<file path="src/rtl/mem_arbiter_pkg.sv">
// Shared types and helpers for the instruction/data memory arbiter.
// Holds the bus request/response structs, the access-size constant and
// the small conversion functions used when a request is latched onto the
// shared memory port.
package mem_arbiter_pkg;

  // 4-byte access size used for every instruction fetch
  localparam logic [2:0] MSIZE4 = 3'b010;

  typedef struct packed {
    logic        valid;
    logic [63:0] addr;
  } ibus_req_t;

  typedef struct packed {
    logic        addr_ok;
    logic        data_ok;
    logic [31:0] data;
  } ibus_resp_t;

  typedef struct packed {
    logic        valid;
    logic [63:0] addr;
    logic [2:0]  size;
    logic [7:0]  strobe;
    logic [63:0] data;
  } dbus_req_t;

  typedef struct packed {
    logic        addr_ok;
    logic        data_ok;
    logic [63:0] data;
  } dbus_resp_t;

  typedef struct packed {
    logic        valid;
    logic        is_write;
    logic [63:0] addr;
    logic [2:0]  size;
    logic [7:0]  strobe;
    logic [63:0] data;
  } mreq_t;

  typedef struct packed {
    logic        ready;
    logic [63:0] data;
  } mresp_t;

  // Arbiter control states
  typedef enum logic [1:0] {
    IDLE,
    GRANT_I,
    GRANT_D
  } arb_state_t;

  // Which requester owns (or last owned) the shared port
  typedef enum logic {
    GNT_IBUS,
    GNT_DBUS
  } grant_t;

  // Instruction fetches are always 4-byte reads with no byte strobes
  function automatic mreq_t ibus_to_mreq(input ibus_req_t r);
    mreq_t m;
    m          = '0;
    m.valid    = 1'b1;
    m.is_write = 1'b0;
    m.addr     = r.addr;
    m.size     = MSIZE4;
    m.strobe   = 8'h00;
    m.data     = 64'h0;
    return m;
  endfunction

  // Data accesses are writes exactly when some byte strobe is set
  function automatic mreq_t dbus_to_mreq(input dbus_req_t r);
    mreq_t m;
    m          = '0;
    m.valid    = 1'b1;
    m.is_write = (r.strobe != 8'h00);
    m.addr     = r.addr;
    m.size     = r.size;
    m.strobe   = r.strobe;
    m.data     = r.data;
    return m;
  endfunction

  // Pick the 32-bit instruction word out of a 64-bit memory beat
  function automatic logic [31:0] select_word(input logic [63:0] addr,
                                              input logic [63:0] beat);
    return addr[2] ? beat[63:32] : beat[31:0];
  endfunction

endpackage

</file>
<file path="src/rtl/mem_arbiter_watchdog.sv">
// arb_watchdog: counts consecutive stalled cycles of an outstanding access.
// The count is cleared when a new grant is issued and advances on every
// enabled cycle; expired is raised during the cycle in which the count
// would reach LIMIT, so an access gets exactly LIMIT stalled cycles.
module arb_watchdog #(
  parameter int LIMIT = 255
) (
  input  logic clk,
  input  logic rst,
  input  logic clear,
  input  logic enable,
  output logic expired
);

  localparam int CNT_W = (LIMIT < 2) ? 1 : $clog2(LIMIT + 1);

  logic [CNT_W-1:0] cnt_q;

  // Stall counter: restart on a new grant, hold once the limit is hit
  always_ff @(posedge clk or negedge rst) begin
    if (!rst) begin
      cnt_q <= '0;
    end else if (clear) begin
      cnt_q <= '0;
    end else if (enable && !expired) begin
      cnt_q <= cnt_q + CNT_W'(1);
    end
  end

  assign expired = enable && (cnt_q == CNT_W'(LIMIT - 1));

endmodule

</file>
<file path="src/rtl/mem_arbiter.sv">
// mem_arbiter: shares one memory port between an instruction-fetch bus and
// a data bus. One access is outstanding at a time; the winning request is
// latched and held on oreq until the memory answers or the watchdog aborts.
// Optional build macro ARB_ROUND_ROBIN_EN: when defined, simultaneous
// requests alternate against the previous grant; otherwise dbus always wins.
module mem_arbiter
  import mem_arbiter_pkg::*;
#(
  parameter int WDOG_CYCLES = 255
) (
  input  logic       clk,
  input  logic       rst,
  input  ibus_req_t  ireq,
  output ibus_resp_t iresp,
  input  dbus_req_t  dreq,
  output dbus_resp_t dresp,
  output mreq_t      oreq,
  input  mresp_t     oresp,
  output logic       bus_err
);

  arb_state_t state_q, state_d;
  grant_t     last_grant_q;
  grant_t     grant_sel;
  logic       take_grant;
  logic       resp_ok;
  logic       resp_abort;
  logic       wdog_en;
  logic       wdog_expired;
  mreq_t      oreq_q;
  ibus_resp_t iresp_q;
  dbus_resp_t dresp_q;
  logic       bus_err_q;

  // The watchdog only runs while an access is stalled on the memory side
  assign wdog_en = (state_q != IDLE) && !oresp.ready;

  arb_watchdog #(
    .LIMIT(WDOG_CYCLES)
  ) u_watchdog (
    .clk    (clk),
    .rst    (rst),
    .clear  (take_grant),
    .enable (wdog_en),
    .expired(wdog_expired)
  );

  // Choose a winner among the currently valid requesters
  always_comb begin
    grant_sel = GNT_IBUS;
    if (ireq.valid && dreq.valid) begin
`ifdef ARB_ROUND_ROBIN_EN
      grant_sel = (last_grant_q == GNT_IBUS) ? GNT_DBUS : GNT_IBUS;
`else
      grant_sel = GNT_DBUS;
`endif
    end else if (dreq.valid) begin
      grant_sel = GNT_DBUS;
    end
  end

  // State register
  always_ff @(posedge clk or negedge rst) begin
    if (!rst) begin
      state_q <= IDLE;
    end else begin
      state_q <= state_d;
    end
  end

  // Next state: grant from IDLE, release on ready, or abort on watchdog expiry
  always_comb begin
    state_d    = state_q;
    take_grant = 1'b0;
    resp_ok    = 1'b0;
    resp_abort = 1'b0;
    case (state_q)
      IDLE: begin
        if (ireq.valid || dreq.valid) begin
          take_grant = 1'b1;
          state_d    = (grant_sel == GNT_DBUS) ? GRANT_D : GRANT_I;
        end
      end
      GRANT_I, GRANT_D: begin
        if (oresp.ready) begin
          resp_ok = 1'b1;
          state_d = IDLE;
        end else if (wdog_expired) begin
          resp_abort = 1'b1;
          state_d    = IDLE;
        end
      end
      default: begin
        state_d = IDLE;
      end
    endcase
  end

  // Latched request, one-cycle response pulses, grant history and error flag
  always_ff @(posedge clk or negedge rst) begin
    if (!rst) begin
      oreq_q       <= '0;
      iresp_q      <= '0;
      dresp_q      <= '0;
      bus_err_q    <= 1'b0;
      last_grant_q <= GNT_IBUS;
    end else begin
      iresp_q.addr_ok <= 1'b0;
      iresp_q.data_ok <= 1'b0;
      dresp_q.addr_ok <= 1'b0;
      dresp_q.data_ok <= 1'b0;

      if (take_grant) begin
        last_grant_q <= grant_sel;
        oreq_q       <= (grant_sel == GNT_DBUS) ? dbus_to_mreq(dreq)
                                                 : ibus_to_mreq(ireq);
      end

      if (resp_ok || resp_abort) begin
        oreq_q <= '0;
        if (state_q == GRANT_I) begin
          iresp_q.addr_ok <= resp_ok;
          iresp_q.data_ok <= 1'b1;
          iresp_q.data    <= resp_abort ? 32'hFFFF_FFFF
                                        : select_word(oreq_q.addr, oresp.data);
        end else begin
          dresp_q.addr_ok <= resp_ok;
          dresp_q.data_ok <= 1'b1;
          dresp_q.data    <= resp_abort ? 64'hFFFF_FFFF_FFFF_FFFF : oresp.data;
        end
      end

      if (resp_abort) begin
        bus_err_q <= 1'b1;
      end
    end
  end

  assign oreq    = oreq_q;
  assign iresp   = iresp_q;
  assign dresp   = dresp_q;
  assign bus_err = bus_err_q;

endmodule

</file>
<file path="config.mk">
export PLATFORM = asap7
export DESIGN_NAME = mem_arbiter
export DESIGN_NICKNAME = d
export VERILOG_FILES = /design/src/rtl/mem_arbiter_pkg.sv /design/src/rtl/mem_arbiter_watchdog.sv /design/src/rtl/mem_arbiter.sv
export SDC_FILE = /design/constraint.sdc
export NUM_CORES = 1
export LEC_CHECK = 0
export ABC_AREA = 1
export BUFFER_PORTS_ARGS = -buffer_cell BUFx3_ASAP7_75t_R
export CAP_MARGIN = 20
export CORE_ASPECT_RATIO = 0.8
export CORE_MARGIN = 1
export CORE_UTILIZATION = 56
export CORNER = BC
export DETAILED_ROUTE_END_ITERATION = 16
export PLACE_DENSITY = 0.87
export SLEW_MARGIN = 5
export SYNTH_ARGS = -nofsm -noshare
export SYNTH_HDL_FRONTEND = slang
export SYNTH_SLANG_ARGS = --single-unit
export TNS_END_PERCENT = 5
</file>
<file path="constraint.sdc">
# times in ps, capacitances in fF
create_clock -name clk -period 310 [get_ports clk]
set_input_delay 31 -clock clk [delete_from_list [all_inputs] [get_ports clk]]
set_output_delay 31 -clock clk [all_outputs]
set_load 1 [all_outputs]
</file>
# [Yosys cells after proc, flatten, opt, wreduce, memory -nomap -nowiden]
# Cells that the tools add are included.
[word_totals] wordCells=65 output_inout_bits=242 reg_bits=252 in_bits=272
[op_classes] n_reduce_logical=17 n_bitwise=1 n_mux=26 addsub=1 eq_ne=5
[op_table] operator="2-to-1 mux 141 bit" n=2
[op_table] operator="2-to-1 mux 140 bit" n=1
[op_table] operator="2-to-1 mux 66 bit" n=2
[op_table] operator="2-to-1 mux 34 bit" n=2
[op_table] operator="2-to-1 mux 32 bit" n=2
[op_table] operator="2-to-1 mux 64 bit" n=1
[op_table] operator="2-to-1 mux 8 bit" n=2
[op_table] operator="2-to-1 mux 1 bit" n=9
[op_table] operator="adder 8 x 1 -> 8 bit (second input constant)" n=1
[op_table] operator="equality test 8 bit (second input constant)" n=1
[op_table] operator="2-to-1 mux 2 bit" n=4
[op_table] operator="nonzero test 8 bit" n=1
[op_table] operator="AND reduction 2 bit" n=3
[op_table] operator="nonzero test 2 bit" n=3
[op_table] operator="logical AND 1 bit" n=4
[op_table] operator="case mux 2 bit (2 select lines)" n=1
[op_table] operator="inequality test 3 x 2 -> 1 bit (second input constant)" n=1
[op_table] operator="equality test 2 x 1 -> 1 bit (second input constant)" n=1
[op_table] operator="equality test 2 bit (second input constant)" n=1
[op_table] operator="zero test 1 bit" n=2
[op_table] operator="zero test 2 bit" n=1
[op_table] operator="logical OR 1 bit" n=2
[op_table] operator="inequality test 2 bit (second input constant)" n=1
[op_table] operator="OR reduction 2 bit" n=1
[op_table] operator="NOT 1 bit" n=1

# [Longest topological paths before layout]
# Gate-level depths: netlist of the first run.
[depth] ltp_word=9 mapped_depth=9

# [Cells and area by module]
# Synthesis of the first run repeated with hierarchy kept, for this count alone.
[hier_totals] hier_cells=1432 area_unflattened_um2=194.818
[by_module_without_submodules] module="mem_arbiter" seq_area_each_um2=92.496 cells_per_inst=1368 area_each_um2=185.735 instances=1
[by_module_without_submodules] module="arb_watchdog" seq_area_each_um2=3.033 cells_per_inst=64 area_each_um2=9.083 instances=1

# [Worst setup path before layout of the first run]
# No wires, ideal clock.
[synth_timing] path_type="register -> register" startpoint="register u_watchdog.cnt_q[0]" endpoint="register oreq_q (netlist bit oreq[0])" path_stages_with_launch=10 t_arrival_ps=185.6 required_ps=294.7 setup_time_ps=15.3 slack_ps=109.2 synth_period_minus_slack_ps=200.8 cell_sequence="DFFASRHQNx1 > INVx2 > NOR2x2 > NAND2x2 > NOR2x2 > OAI21x1 > NAND2x2 > BUFx6f > BUFx6f > OAI21x1"
[synth_between] elab_chain_len=7 word_cells_on_any_way=8 cone_classes="eq/ne: 1; mux: 4; reduce/logical: 3"
[synth_lines] item="start, declared" line_no="mem_arbiter_watchdog.sv:17" rtl="logic [CNT_W-1:0] cnt_q;"
[synth_lines] item="start signal, assigned" line_no="mem_arbiter_watchdog.sv:26" rtl="cnt_q <= cnt_q + CNT_W'(1);"
[synth_lines] item="equality test 8 bit (*)" line_no="mem_arbiter_watchdog.sv:30" rtl="assign expired = enable && (cnt_q == CNT_W'(LIMIT - 1));"
[synth_lines] item="logical AND 1 bit (*)" line_no="mem_arbiter_watchdog.sv:30"
[synth_lines] item="2-to-1 mux 1 bit (*)" line_no="mem_arbiter.sv:88" rtl="end else if (wdog_expired) begin"
[synth_lines] item="2-to-1 mux 1 bit (*)" line_no="mem_arbiter.sv:85" rtl="if (oresp.ready) begin"
[synth_lines] item="2-to-1 mux 1 bit (*)" line_no="mem_arbiter.sv:77" rtl="case (state_q)"
[synth_lines] item="logical OR 1 bit (*)" line_no="mem_arbiter.sv:119" rtl="if (resp_ok || resp_abort) begin"
[synth_lines] item="2-to-1 mux 141 bit / nonzero test 2 bit (equally long branches)"
[synth_lines] item="end signal, assigned" line_no="mem_arbiter.sv:115" rtl="oreq_q <= (grant_sel == GNT_DBUS) ? dbus_to_mreq(dreq)"
[synth_lines] item="end, declared" line_no="mem_arbiter.sv:30" rtl="mreq_t oreq_q;"
# Every way passes the cells marked *; elsewhere a longest branch is shown, timed or not.
# A chain may end at the register's enable or synchronous reset.

# [Worst setup path in the final report of the first run]
[layout_timing] startpoint="register state_q[1]" endpoint="register oreq_q (netlist bit oreq[7])"
[layout_between] elab_chain_len=8 word_cells_on_any_way=15 cone_classes="eq/ne: 2; mux: 6; reduce/logical: 7"
[layout_lines] item="start, declared" line_no="mem_arbiter.sv:22" rtl="arb_state_t state_q, state_d;"
[layout_lines] item="start signal, assigned" line_no="mem_arbiter.sv:67" rtl="state_q <= state_d;"
[layout_lines] item="nonzero test 2 bit" line_no="mem_arbiter.sv:36" rtl="assign wdog_en = (state_q != IDLE) && !oresp.ready;"
[layout_lines] item="logical AND 1 bit" line_no="mem_arbiter.sv:36"
[layout_lines] item="logical AND 1 bit" line_no="mem_arbiter_watchdog.sv:30"
[layout_lines] item="2-to-1 mux 1 bit" line_no="mem_arbiter.sv:88"
[layout_lines] item="2-to-1 mux 1 bit" line_no="mem_arbiter.sv:85"
[layout_lines] item="2-to-1 mux 1 bit" line_no="mem_arbiter.sv:77"
[layout_lines] item="logical OR 1 bit" line_no="mem_arbiter.sv:119"
[layout_lines] item="2-to-1 mux 141 bit / nonzero test 2 bit (equally long branches)"
# Several ways; a longest one is shown, not always the timed one.

==> results.tsv, run 1 <==
stage	metric	value	unit
floorplanning	die span in x	22.9	µm
clock_tree	number of buffers created by CTS	29	
cells_and_area	nets	3095	
placement	gp weighted congestion	0.574	
detailed_routing	drt drc	0	
logic_synthesis	Seq/Total Area, Yosys	49.0	%
logic_synthesis	Mapped Area	195	µm²
clock_tree	Root Driver	BUFx4	
detailed_routing	routed wire length	7.72	mm
timing	RSZ-0062 raised after global routing	false	
cells_and_area	Area Growth Syn to Fin	55.4	%
cells_and_area	share of cells above drive strength 1	47.9	%
worst_setup_path	Top delay family on crit path	simple AND/OR/NAND/NOR gates	
logic_synthesis	largest area contributor in the netlist	DFFASRHQNx1	
timing	Max Clk Rate	2490	MHz
outcome	status	finished, violations left	
detailed_routing	DR WL/cell	2.60	µm
cells_and_area	Diodes inserted	0	
pwr	total power	7.28	mW
hold_path	Hold Crit Class	in2reg	
timing	worst slew pin tran	546	ps
worst_setup_path	WS Path Type	reg2reg	
timing	Slew headroom	-70.5	%
placement	pre-CTS WS	61.7	ps
floorplanning	Core ar.	342	µm²
timing	endpoints failing hold	0	
placement	port bufs	513	
pwr	power density over the cells	24000	mW/mm²
logic_synthesis	yosys warns	1	
worst_setup_path	crit end category	register	
cells_and_area	Core Util, Final	88.5	%
timing	Clock Skew	6.58	ps
flow_run	max-cap violation count	0	
worst_setup_path	R2R cell count	4	
detailed_routing	Antenna Nets Post-Route	0	
logic_synthesis	Syn Inst Count	1452	
cells_and_area	commonest non-fill, non-tap cell in the layout	BUFx2	
timing	final setup TNS	-5438	ps
clock_tree	CTS Hold Buffers Added	465	
global_routing	first-pass GRT wire length	10.3	mm
timing	Hold WS	2.55	ps
logic_synthesis	largest cells by area after synthesis	DFFASRHQNx1 (49%), OAI21x1 (9.0%), INVx1 (8.8%), AOI21x1 (6.2%), NAND2x1 (4.9%)	
floorplanning	placement row count	61	
clock_tree	Skew-Pair Late Insertion Delay	76	ps
detailed_routing	Pre-Repair DR Iteration Count	4	
clock_tree	clock sinks	252	
worst_setup_path	crit start category	register	
detailed_routing	WL M3	3.93	mm
cells_and_area	Layout fillers	968	
logic_synthesis	Synth cell types	26	
floorplanning	die area	427	µm²
clock_tree	clk slew on worst S/H paths	13	ps
global_routing	Congestion Overflow GR	0	
pwr	worst vdd ir	12.3	mV
timing	Setup WS post-layout	-91.5	ps
detailed_routing	vias per inst	7.12	
outcome	failing checks	slew limit, setup timing	
global_routing	vias in the first global route	18400	
clock_tree	Post-CTS Setup Inserts	0	
worst_setup_path	CP arrival	461	ps
pwr	cell leakage power	158	nW
timing	fin. max-slew vios	106	
timing	fin crit period	402	ps
timing	Tcrit/Tclk final	130	%
detailed_routing	Iter 0 DRT Violations	523	
floorplanning	I/O pin count	514	
placement	dpl hpwl	3.86	mm
logic_synthesis	share of Yosys cell area claimed by the top area cell type	49.0	%
worst_setup_path	Slowest-stage cell, CP	OR4x1	
clock_tree	Bufs on Longest Clock Path	3	
global_routing	gr usage total	19.0	%
detailed_routing	top routing layer used	M7	
logic_synthesis	synthesized area per cell	0.134	µm²
cells_and_area	most frequent cells in the layout	BUFx2 (668), BUFx3 (524), INVx1 (389)	
floorplanning	die boundary height	18.7	µm
floorplanning	Initial Util	57.0	%
detailed_routing	M4 WL	1.32	mm
clock_tree	CTS H-Tree Depth	1	
clock_tree	CTS tree	built	
worst_setup_path	Critical Path RT	369	ps
detailed_routing	WL M2	1.84	mm
hold_path	Hold Crit Depth	5	
worst_setup_path	crit path buf inv count	2	
worst_setup_path	crit-path max cell delay	99	ps
timing	Setup-failing EPs final	96	
logic_synthesis	Seq cells post-synth	252	
worst_setup_path	worst path cell trace	INVx2, BUFx6f, OR4x1, OAI21x1	
clock_tree	Post-CTS Resized	0	
global_routing	largest net degree at the start of global routing	139	
worst_setup_path	CP Depth	4	
worst_setup_path	worst-path fanout max	138	
detailed_routing	Vias	21100	
## layout make-up
type                            count  area [µm²]  share of cell area, %
Timing Repair Buffer             1192        95.7                   31.6
Sequential cell                   252        95.5                   31.5
Multi-Input combinational cell    699        72.3                   23.9
Inverter                          397        17.5                   5.78
Tie cell                          252        11.0                   3.64
Clock buffer                       49        7.25                   2.39
Tap cell                          122        3.56                   1.17
Clock inverter                      2       0.146                 0.0481
## worst paths after layout
check / from / slack [ps] / to
worst max-delay path: state_q[1] / -92 / oreq[7]
worst min-delay path: oresp[19] / 3 / dresp[19]
worst max register to register: state_q[1] / -92 / oreq[7]
worst min register to register: oreq[127] / 38 / oreq[127]
max in group asynchronous: rst / 217 / oreq[72]
min in group asynchronous: rst / 10 / dresp[30]
## synth_stat cells
| cell | instances |
|---|---|
| NOR2x1 | 12 |
| NAND2x2 | 3 |
| NAND3x1 | 1 |
| BUFx3 | 4 |
| OAI21x1 | 150 |
| AND2x2 | 66 |
| OR4x1 | 74 |
| NOR2x2 | 5 |
| NOR3x1 | 1 |
| AND2x4 | 1 |
| DFFASRHQNx1 | 252 |
| OA21x2 | 4 |
| AND4x1 | 66 |
| AOI21x1 | 103 |
| OA211x2 | 32 |
| TIEHIx1 | 1 |
| INVx5 | 1 |
| BUFx12f | 6 |
| NAND2x1 | 110 |
| INVx1 | 391 |
| INVx2 | 5 |
| BUFx6f | 13 |
| XOR2x2 | 1 |
| BUFx2 | 80 |
| AO21x1 | 69 |
| AND3x1 | 1 |
## metrics by stage
stage | std cells | instance area (µm²)
global placement | 2258 | 248
finish | 2965 | 303
detailed placement | 2258 | 248
global route | 2965 | 303
CTS | 2774 | 289
floorplan | 1703 | 206
## cells by family (layout without fill, tap and decap cells)
logic type,count (synthesis),count (layout),synth area share (%)
flip-flops,252,252,49.0
AND/OR/NAND/NOR,340,340,16.6
buffers and inverters,500,1640,13.9
other,1,252,0.0224
AO/OA/AOI/OAI,358,358,20.3
XOR/XNOR,1,1,0.0822
## registers in the layout, indices dropped and copies added, names as in the netlist
name and cells:
u_watchdog.cnt_q 8, state_q 2, dresp 66, iresp 34, bus_err 1, oreq 141
## power breakdown
group          internal (mW)  leakage (nW)  switching, mW
clock network          0.585          6.18          0.464
registers               2.01          28.9          0.552
logic                   1.75           123           1.93
## tightest hold or removal path, delay by kind of cell
kind                   cells  cell delay, ps
AOI/OAI and AO/OA          1               6
buffers and inverters      3              30
and+or+nand+nor            1              23
## metal layers
layer  GRT usage [%]  vias to the layer above
M1                 -                     7036
M2              36.4                    10600
M3              41.3                     2869
M4              7.58                      583
M5              7.98                        2
M6                 0                        2
M7                 0                        -
Power figures use the tool's default switching activity.
==> inputs of run 2 (changes only) <==
==> constraint.sdc (replaced) <==
# times in ps, capacitances in fF
create_clock -name clk -period 520 [get_ports clk]
set_input_delay 0 -clock clk [delete_from_list [all_inputs] [get_ports clk]]
set_output_delay 0 -clock clk [all_outputs]
set_load 1 [all_outputs]
==> results.tsv, run 2 (synthesis results as in run 1) <==
stage	metric	value	unit	change
flow_run	max-cap violation count	0		unchanged
cells_and_area	Diodes inserted	0		unchanged
detailed_routing	drt drc	0		unchanged
clock_tree	CTS Hold Buffers Added	463		was 465
cells_and_area	design area	329	µm²	was 303 µm²
timing	Max Clk Rate	2620	MHz	was 2490 MHz
detailed_routing	vias per inst	7.46		was 7.12
detailed_routing	DR WL/cell	2.96	µm	was 2.60 µm
timing	worst slew pin tran	291	ps	was 546 ps
clock_tree	Root Driver	BUFx4		unchanged
detailed_routing	Vias	24700		was 21.1k
clock_tree	CTS tree	built		unchanged
outcome	status	finished, violations left		unchanged
floorplanning	Core ar.	342	µm²	unchanged
worst_setup_path	crit start category	register		unchanged
detailed_routing	M4 WL	1.78	mm	was 1.32 mm
timing	Hold WS	-42.7	ps	was 2.55 ps
worst_setup_path	Slowest-stage cell, CP	DFFASRHQNx1		was OR4x1
pwr	Clk network pwr share	13.9	%	was 14.4%
cells_and_area	Layout fillers	646		was 968
worst_setup_path	crit-path max cell delay	57	ps	was 99 ps
pwr	worst vdd ir	8.81	mV	was 12.3 mV
worst_setup_path	worst-path fanout max	75		was 138
hold_path	Hold Crit Class	in2reg		unchanged
timing	Setup-failing EPs final	0		was 96
placement	pre-CTS WS	193	ps	was 61.7 ps
pwr	Switching Fraction	40.9	%	was 40.4%
timing	final setup TNS	0	ps	was -5438 ps
detailed_routing	WL M2	2.03	mm	was 1.84 mm
outcome	failing checks	hold timing		was slew limit, setup timing
placement	gp weighted congestion	0.572		was 0.574
timing	Tcrit/Tclk final	73.5	%	was 130%
cells_and_area	flip-flop count of the largest register after layout	141		unchanged
clock_tree	clk slew on worst S/H paths	15	ps	was 13 ps
cells_and_area	Area Growth Syn to Fin	68.5	%	was 55.4%
cells_and_area	commonest non-fill, non-tap cell in the layout	BUFx2		unchanged
placement	dpl hpwl	3.75	mm	was 3.86 mm
cells_and_area	nets	3443		was 3095
global_routing	vias in the first global route	18400		about the same
worst_setup_path	CP arrival	443	ps	was 461 ps
pwr	Sw Pwr	1.99	mW	was 2.94 mW
floorplanning	I/O pin count	514		unchanged
timing	Clock Skew	5.92	ps	was 6.58 ps
floorplanning	placement row count	61		unchanged
floorplanning	die area	427	µm²	unchanged
pwr	power density over the cells	14800	mW/mm²	was 24000 mW/mm²
clock_tree	Post-CTS Resized	0		unchanged
detailed_routing	Pre-Repair DR Iteration Count	4		unchanged
worst_setup_path	WS Path Type	reg2reg		unchanged
worst_setup_path	Top delay family on crit path	buffers and inverters		was simple AND/OR/NAND/NOR gates
pwr	Int Pwr	2.87	mW	was 4.34 mW
timing	Setup WS post-layout	138	ps	was -91.5 ps
clock_tree	Post-CTS Setup Inserts	0		unchanged
detailed_routing	WL M3	4.79	mm	was 3.93 mm
cells_and_area	most frequent cells in the layout	BUFx2 (1024), BUFx3 (515), INVx1 (389)		was BUFx2 (668), BUFx3 (524), INVx1 (389)
timing	RSZ-0062 raised after global routing	false		unchanged
global_routing	first-pass GRT wire length	10.4	mm	was 10.3 mm
worst_setup_path	worst path cell trace	INVx2, BUFx3, NAND2x2, NAND2x1, OAI21x1, NOR2x2, INVx5, AOI21x1, BUFx2		was INVx2, BUFx6f, OR4x1, OAI21x1
global_routing	Congestion Overflow GR	0		unchanged
pwr	cell leakage power	177	nW	was 158 nW
detailed_routing	Iter 0 DRT Violations	710		was 523
floorplanning	die boundary height	18.7	µm	unchanged
clock_tree	Bufs on Longest Clock Path	3		unchanged
clock_tree	clock sinks	252		unchanged
detailed_routing	routed wire length	9.82	mm	was 7.72 mm
placement	dpl cell area	246	µm²	was 248 µm²
timing	fin. max-slew vios	0		was 106
floorplanning	die span in x	22.9	µm	unchanged
timing	fin crit period	382	ps	was 402 ps
timing	Slew headroom	9.16	%	was -70.5%
cells_and_area	share of cells above drive strength 1	53.6	%	was 47.9%
clock_tree	CTS H-Tree Depth	1		unchanged
floorplanning	Initial Util	57.0	%	unchanged
clock_tree	number of buffers created by CTS	29		unchanged
pwr	logic gate share of total power	53.9	%	was 50.5%
worst_setup_path	Critical Path RT	581	ps	was 369 ps
pwr	Sequential Power Share	32.2	%	was 35.1%
worst_setup_path	crit path buf inv count	4		was 2
worst_setup_path	crit end category	register		unchanged
global_routing	largest net degree at the start of global routing	139		unchanged
detailed_routing	Antenna Nets Post-Route	0		unchanged
placement	port bufs	513		unchanged
timing	endpoints failing hold	85		was 0
clock_tree	Skew-Pair Late Insertion Delay	77	ps	was 76 ps
global_routing	gr usage total	19.5	%	was 19.0%
run 2: changes by cell type in the layout (fill, tap and decap cells not counted):
cell,previous run,this run
BUFx12,2,3
BUFx16f,0,1
BUFx2,668,1024
BUFx24,1,0
BUFx3,524,515
BUFx6f,10,7
BUFx8,32,35
CKINVDCx5p33,0,1
INVx3,2,1
run 2: worst min-delay path: stages:
cell and delay (ps):
BUFx3 10, INVx1 7, AND4x1 22, AOI21x1 9
run 2: final cells by class:
class | instances | area, µm² | area share, %
clock buffers | 49 | 7.71 | 2.35
clock inverters | 2 | 0.394 | 0.120
inverters | 397 | 17.5 | 5.33
multi-input cells | 699 | 72.3 | 22.0
flip-flops and latches | 252 | 95.5 | 29.1
well taps | 122 | 3.56 | 1.08
tie cells | 252 | 11.0 | 3.35
repair buffers | 1540 | 121 | 36.7
run 2: worst paths after layout:
check | startpoint | to | slack, ps | cells past startpoint
hold reg to reg | dresp[7] | dresp[7] | 41 | 1
min in group asynchronous | rst | dresp[43] | -3 | 6
max in group asynchronous | rst | oreq[96] | 443 | 7
setup reg to reg | state_q[0] | dresp[0] | 138 | 9
hold / removal | oresp[23] | dresp[23] | -43 | 4
setup / recovery | state_q[0] | dresp[0] | 138 | 9
run 2: metal layers:
metal	vias up	global-route usage (%)	part of all wire, %
M7	-	0	0.23
M6	8	0	0.15
M5	27	10.1	12
M4	1005	7.58	18
M3	4027	42.3	49
M2	11900	36.2	21
M1	7732	-	-
run 2: per-stage QoR:
stage / cells / utilization (%) / power, mW
2_1_floorplan: 1703 / - / 2.70
3_3_place_gp: 2245 / 71.9 / 3.32
3_5_place_dp: 2245 / 71.9 / 3.36
4_1_cts: 2759 / 84.1 / 4.25
5_1_grt: 3313 / 96.0 / 4.90
6_report: 3313 / 96.0 / 4.86
run 2: power groups by stage:
stage	registers [mW]	clock network [mW]	logic, mW
floorplan	1.46	0	1.24
global placement	1.50	0	1.82
detailed placement	1.51	0	1.85
CTS	1.49	0.642	2.11
global route	1.57	0.681	2.65
finish	1.57	0.676	2.62
==> inputs of run 3 (changes only) <==
--- a/config.mk
+++ b/config.mk
@@ -5,15 +5,15 @@
 export SDC_FILE = /design/constraint.sdc
 export NUM_CORES = 1
 export LEC_CHECK = 0
-export ABC_AREA = 1
+export ABC_AREA = 0
 export BUFFER_PORTS_ARGS = -buffer_cell BUFx3_ASAP7_75t_R
 export CAP_MARGIN = 20
 export CORE_ASPECT_RATIO = 0.8
 export CORE_MARGIN = 1
-export CORE_UTILIZATION = 56
+export CORE_UTILIZATION = 46
 export CORNER = BC
 export DETAILED_ROUTE_END_ITERATION = 16
-export PLACE_DENSITY = 0.87
+export PLACE_DENSITY = 0.79
 export SLEW_MARGIN = 5
 export SYNTH_ARGS = -nofsm -noshare
 export SYNTH_HDL_FRONTEND = slang
==> constraint.sdc (replaced) <==
# times in ps, capacitances in fF
create_clock -name clk -period 340 [get_ports clk]
set_input_delay 0 -clock clk [delete_from_list [all_inputs] [get_ports clk]]
set_output_delay 0 -clock clk [all_outputs]
set_load 1 [all_outputs]
==> results.tsv, run 3 <==
stage	metric	value	unit	change
cells_and_area	share of cells above drive strength 1	56.7	%	was 53.6%
floorplanning	placement row count	63		was 61
worst_setup_path	crit end category	register		unchanged
global_routing	first-pass GRT wire length	8.42	mm	was 10.4 mm
logic_synthesis	Seq/Total Area, Yosys	55.8	%	was 49.0%
floorplanning	die span in x	23.6	µm	was 22.9 µm
cells_and_area	Core Util, Final	80.4	%	was 96.0%
clock_tree	Bufs on Longest Clock Path	3		unchanged
logic_synthesis	yosys warns	1		unchanged
timing	RSZ-0062 raised after global routing	false		unchanged
floorplanning	I/O pin count	514		unchanged
logic_synthesis	largest area contributor in the netlist	DFFASRHQNx1		unchanged
clock_tree	CTS tree	built		unchanged
clock_tree	Root Driver	BUFx8		was BUFx4
logic_synthesis	largest cells by area after synthesis	DFFASRHQNx1 (56%), INVx1 (8.0%), AOI22x1 (5.5%), AO32x1 (5.1%), AO22x1 (4.9%)		was DFFASRHQNx1 (49%), OAI21x1 (9.0%), INVx1 (8.8%), AOI21x1 (6.2%), NAND2x1 (4.9%)
pwr	power density over the cells	18000	mW/mm²	was 14800 mW/mm²
detailed_routing	Iter 0 DRT Violations	598		was 710
clock_tree	Post-CTS Resized	0		unchanged
logic_synthesis	most frequent cell after synthesis	INVx1		unchanged
detailed_routing	routed wire length	7.13	mm	was 9.82 mm
cells_and_area	flip-flop count of the largest register after layout	141		unchanged
logic_synthesis	Synth cell types	28		was 26
worst_setup_path	crit start category	register		unchanged
floorplanning	Core ar.	366	µm²	was 342 µm²
logic_synthesis	Synth async-reset ratio	100	%	unchanged
cells_and_area	Area Growth Syn to Fin	71.8	%	was 68.5%
logic_synthesis	Post-synth top cells	INVx1 (314), DFFASRHQNx1 (252), AO32x1 (75)		was INVx1 (391), DFFASRHQNx1 (252), OAI21x1 (150)
worst_setup_path	worst-path fanout max	48		was 75
global_routing	vias in the first global route	15200		was 18.4k
worst_setup_path	Critical Path RT	399	ps	was 581 ps
floorplanning	Initial Util	46.8	%	was 57.0%
logic_synthesis	Seq cells post-synth	252		unchanged
logic_synthesis	share of Yosys cell area claimed by the top area cell type	55.8	%	was 49.0%
logic_synthesis	Primary FF master, synth	DFFASRHQNx1		unchanged
flow_run	max-cap violation count	0		unchanged
global_routing	Congestion Overflow GR	0		unchanged
clock_tree	CTS Hold Buffers Added	397		was 463
outcome	failing checks	hold timing		unchanged
placement	port bufs	513		unchanged
detailed_routing	Pre-Repair DR Iteration Count	4		unchanged
logic_synthesis	synthesized area per cell	0.152	µm²	was 0.134 µm²
cells_and_area	commonest non-fill, non-tap cell in the layout	BUFx2		unchanged
timing	Setup WS post-layout	62.5	ps	was 138 ps
logic_synthesis	post-synthesis compound-gate area fraction	24.0	%	was 20.3%
detailed_routing	vias per inst	6.83		was 7.46
logic_synthesis	largest family of logic cells by synthesized area	compound AO/OA/AOI/OAI gates		unchanged
timing	Slew headroom	33.6	%	was 9.16%
global_routing	gr usage total	14.5	%	was 19.5%
clock_tree	clk slew on worst S/H paths	17	ps	was 15 ps
logic_synthesis	Syn Inst Count	1129		was 1452
worst_setup_path	WS Path Type	reg2reg		unchanged
timing	worst slew pin tran	213	ps	was 291 ps
cells_and_area	post-route insts no fill	2852		was 3313
detailed_routing	Vias	19500		was 24.7k
outcome	status	finished, violations left		unchanged
clock_tree	CTS H-Tree Depth	1		unchanged
timing	endpoints failing hold	136		was 85
clock_tree	clock sinks	252		unchanged
detailed_routing	drt drc	0		unchanged
floorplanning	die area	454	µm²	was 427 µm²
clock_tree	Post-CTS Setup Inserts	0		unchanged
logic_synthesis	simple-gate share of the synthesized area	6.90	%	was 16.6%
timing	fin crit period	277	ps	was 382 ps
global_routing	largest net degree at the start of global routing	123		was 139
placement	dpl cell area	225	µm²	was 246 µm²
hold_path	Hold Crit Class	in2reg		unchanged
placement	pre-CTS WS	92.0	ps	was 193 ps
logic_synthesis	XOR/XNOR share of the synthesized area	0.187	%	was 0.0822%
floorplanning	die boundary height	19.3	µm	was 18.7 µm
pwr	cell leakage power	150	nW	was 177 nW
cells_and_area	design area	294	µm²	was 329 µm²
timing	Max Clk Rate	3600	MHz	was 2620 MHz
logic_synthesis	Mapped Area	171	µm²	was 195 µm²
detailed_routing	DR WL/cell	2.50	µm	was 2.96 µm
timing	fin. max-slew vios	0		unchanged
timing	Clock Skew	7.05	ps	was 5.92 ps
clock_tree	number of buffers created by CTS	14		was 29
placement	gp weighted congestion	0.601		was 0.572
worst_setup_path	CP arrival	337	ps	was 443 ps
cells_and_area	Diodes inserted	0		unchanged
logic_synthesis	post-synthesis adder-cell area fraction	0	%	unchanged
timing	Setup-failing EPs final	0		unchanged
cells_and_area	most frequent cells in the layout	BUFx2 (874), BUFx3 (517), INVx1 (313)		was BUFx2 (1024), BUFx3 (515), INVx1 (389)
pwr	total power	5.30	mW	was 4.86 mW
placement	Post-Place Cells	1955		was 2245
pwr	worst vdd ir	11.4	mV	was 8.81 mV
cells_and_area	nets	2990		was 3443
detailed_routing	Antenna Nets Post-Route	0		unchanged
placement	dpl hpwl	3.68	mm	was 3.75 mm
timing	Tcrit/Tclk final	81.6	%	was 73.5%
timing	final setup TNS	0	ps	unchanged
clock_tree	Skew-Pair Late Insertion Delay	65	ps	was 77 ps
timing	Hold WS	-14.1	ps	was -42.7 ps
run 3: cell types whose count changed in the layout (fill, tap and decap cells not counted), moves of 11 or more:
cell,change
OR4x1,-70
BUFx2,-150
NAND2x1,-70
BUFx8,-30
AO32x1,+75
OAI21x1,-148
AND4x1,-66
NOR2x1,-11
INVx1,-76
AOI22x1,+64
BUFx16f,+11
AO22x1,+64
AOI21x1,-70
run 3: worst paths after layout:
path	cells past startpoint	to	startpoint	slack (ps)
setup / recovery	6	oreq[25]	u_watchdog.cnt_q[1]	63
hold / removal	5	oreq[50]	dreq[50]	-14
setup reg to reg	6	oreq[25]	u_watchdog.cnt_q[1]	63
hold reg to reg	1	iresp[18]	iresp[18]	39
max in group asynchronous	7	dresp[36]	rst	287
min in group asynchronous	6	oreq[50]	rst	6
run 3: critical path: stages, from the launching register on:
cell         delay, ps
DFFASRHQNx1         56
OR5x1               40
OA31x2              23
OA21x2              47
BUFx6f              36
AO32x1              35
BUFx2               15
run 3: cells by family after synthesis:
group / count (synthesis)
and+or+nand+nor: 133
xor gates and xnor gates: 2
buffers and inverters: 397
AOI/OAI and AO/OA: 344
other: 1
DFF: 252
run 3: layer usage:
| metal | GRT usage (%) | up-vias | wire (µm) |
|---|---|---|---|
| M4 | 8.35 | 492 | 1360 |
| M7 | 0 | - | 0 |
| M2 | 29.6 | 9814 | 1820 |
| M6 | 0 | 0 | 5 |
| M5 | 4.76 | 9 | 447 |
| M3 | 29.2 | 2564 | 3500 |
| M1 | - | 6612 | - |
run 3: cell type report:
class | instances | area, µm²
tie cells | 252 | 11.0
multi-input cells | 479 | 53.2
clock inverters | 4 | 0.598
fillers | 1126 | 71.5
inverters | 314 | 13.7
well taps | 126 | 3.67
flip-flops and latches | 252 | 95.5
repair buffers | 1405 | 111
clock buffers | 20 | 5.16
run 3: power by group:
part	switching, mW	internal [mW]
logic	1.14	1.40
clock network	0.409	0.431
registers	0.292	1.63
total	1.84	3.46
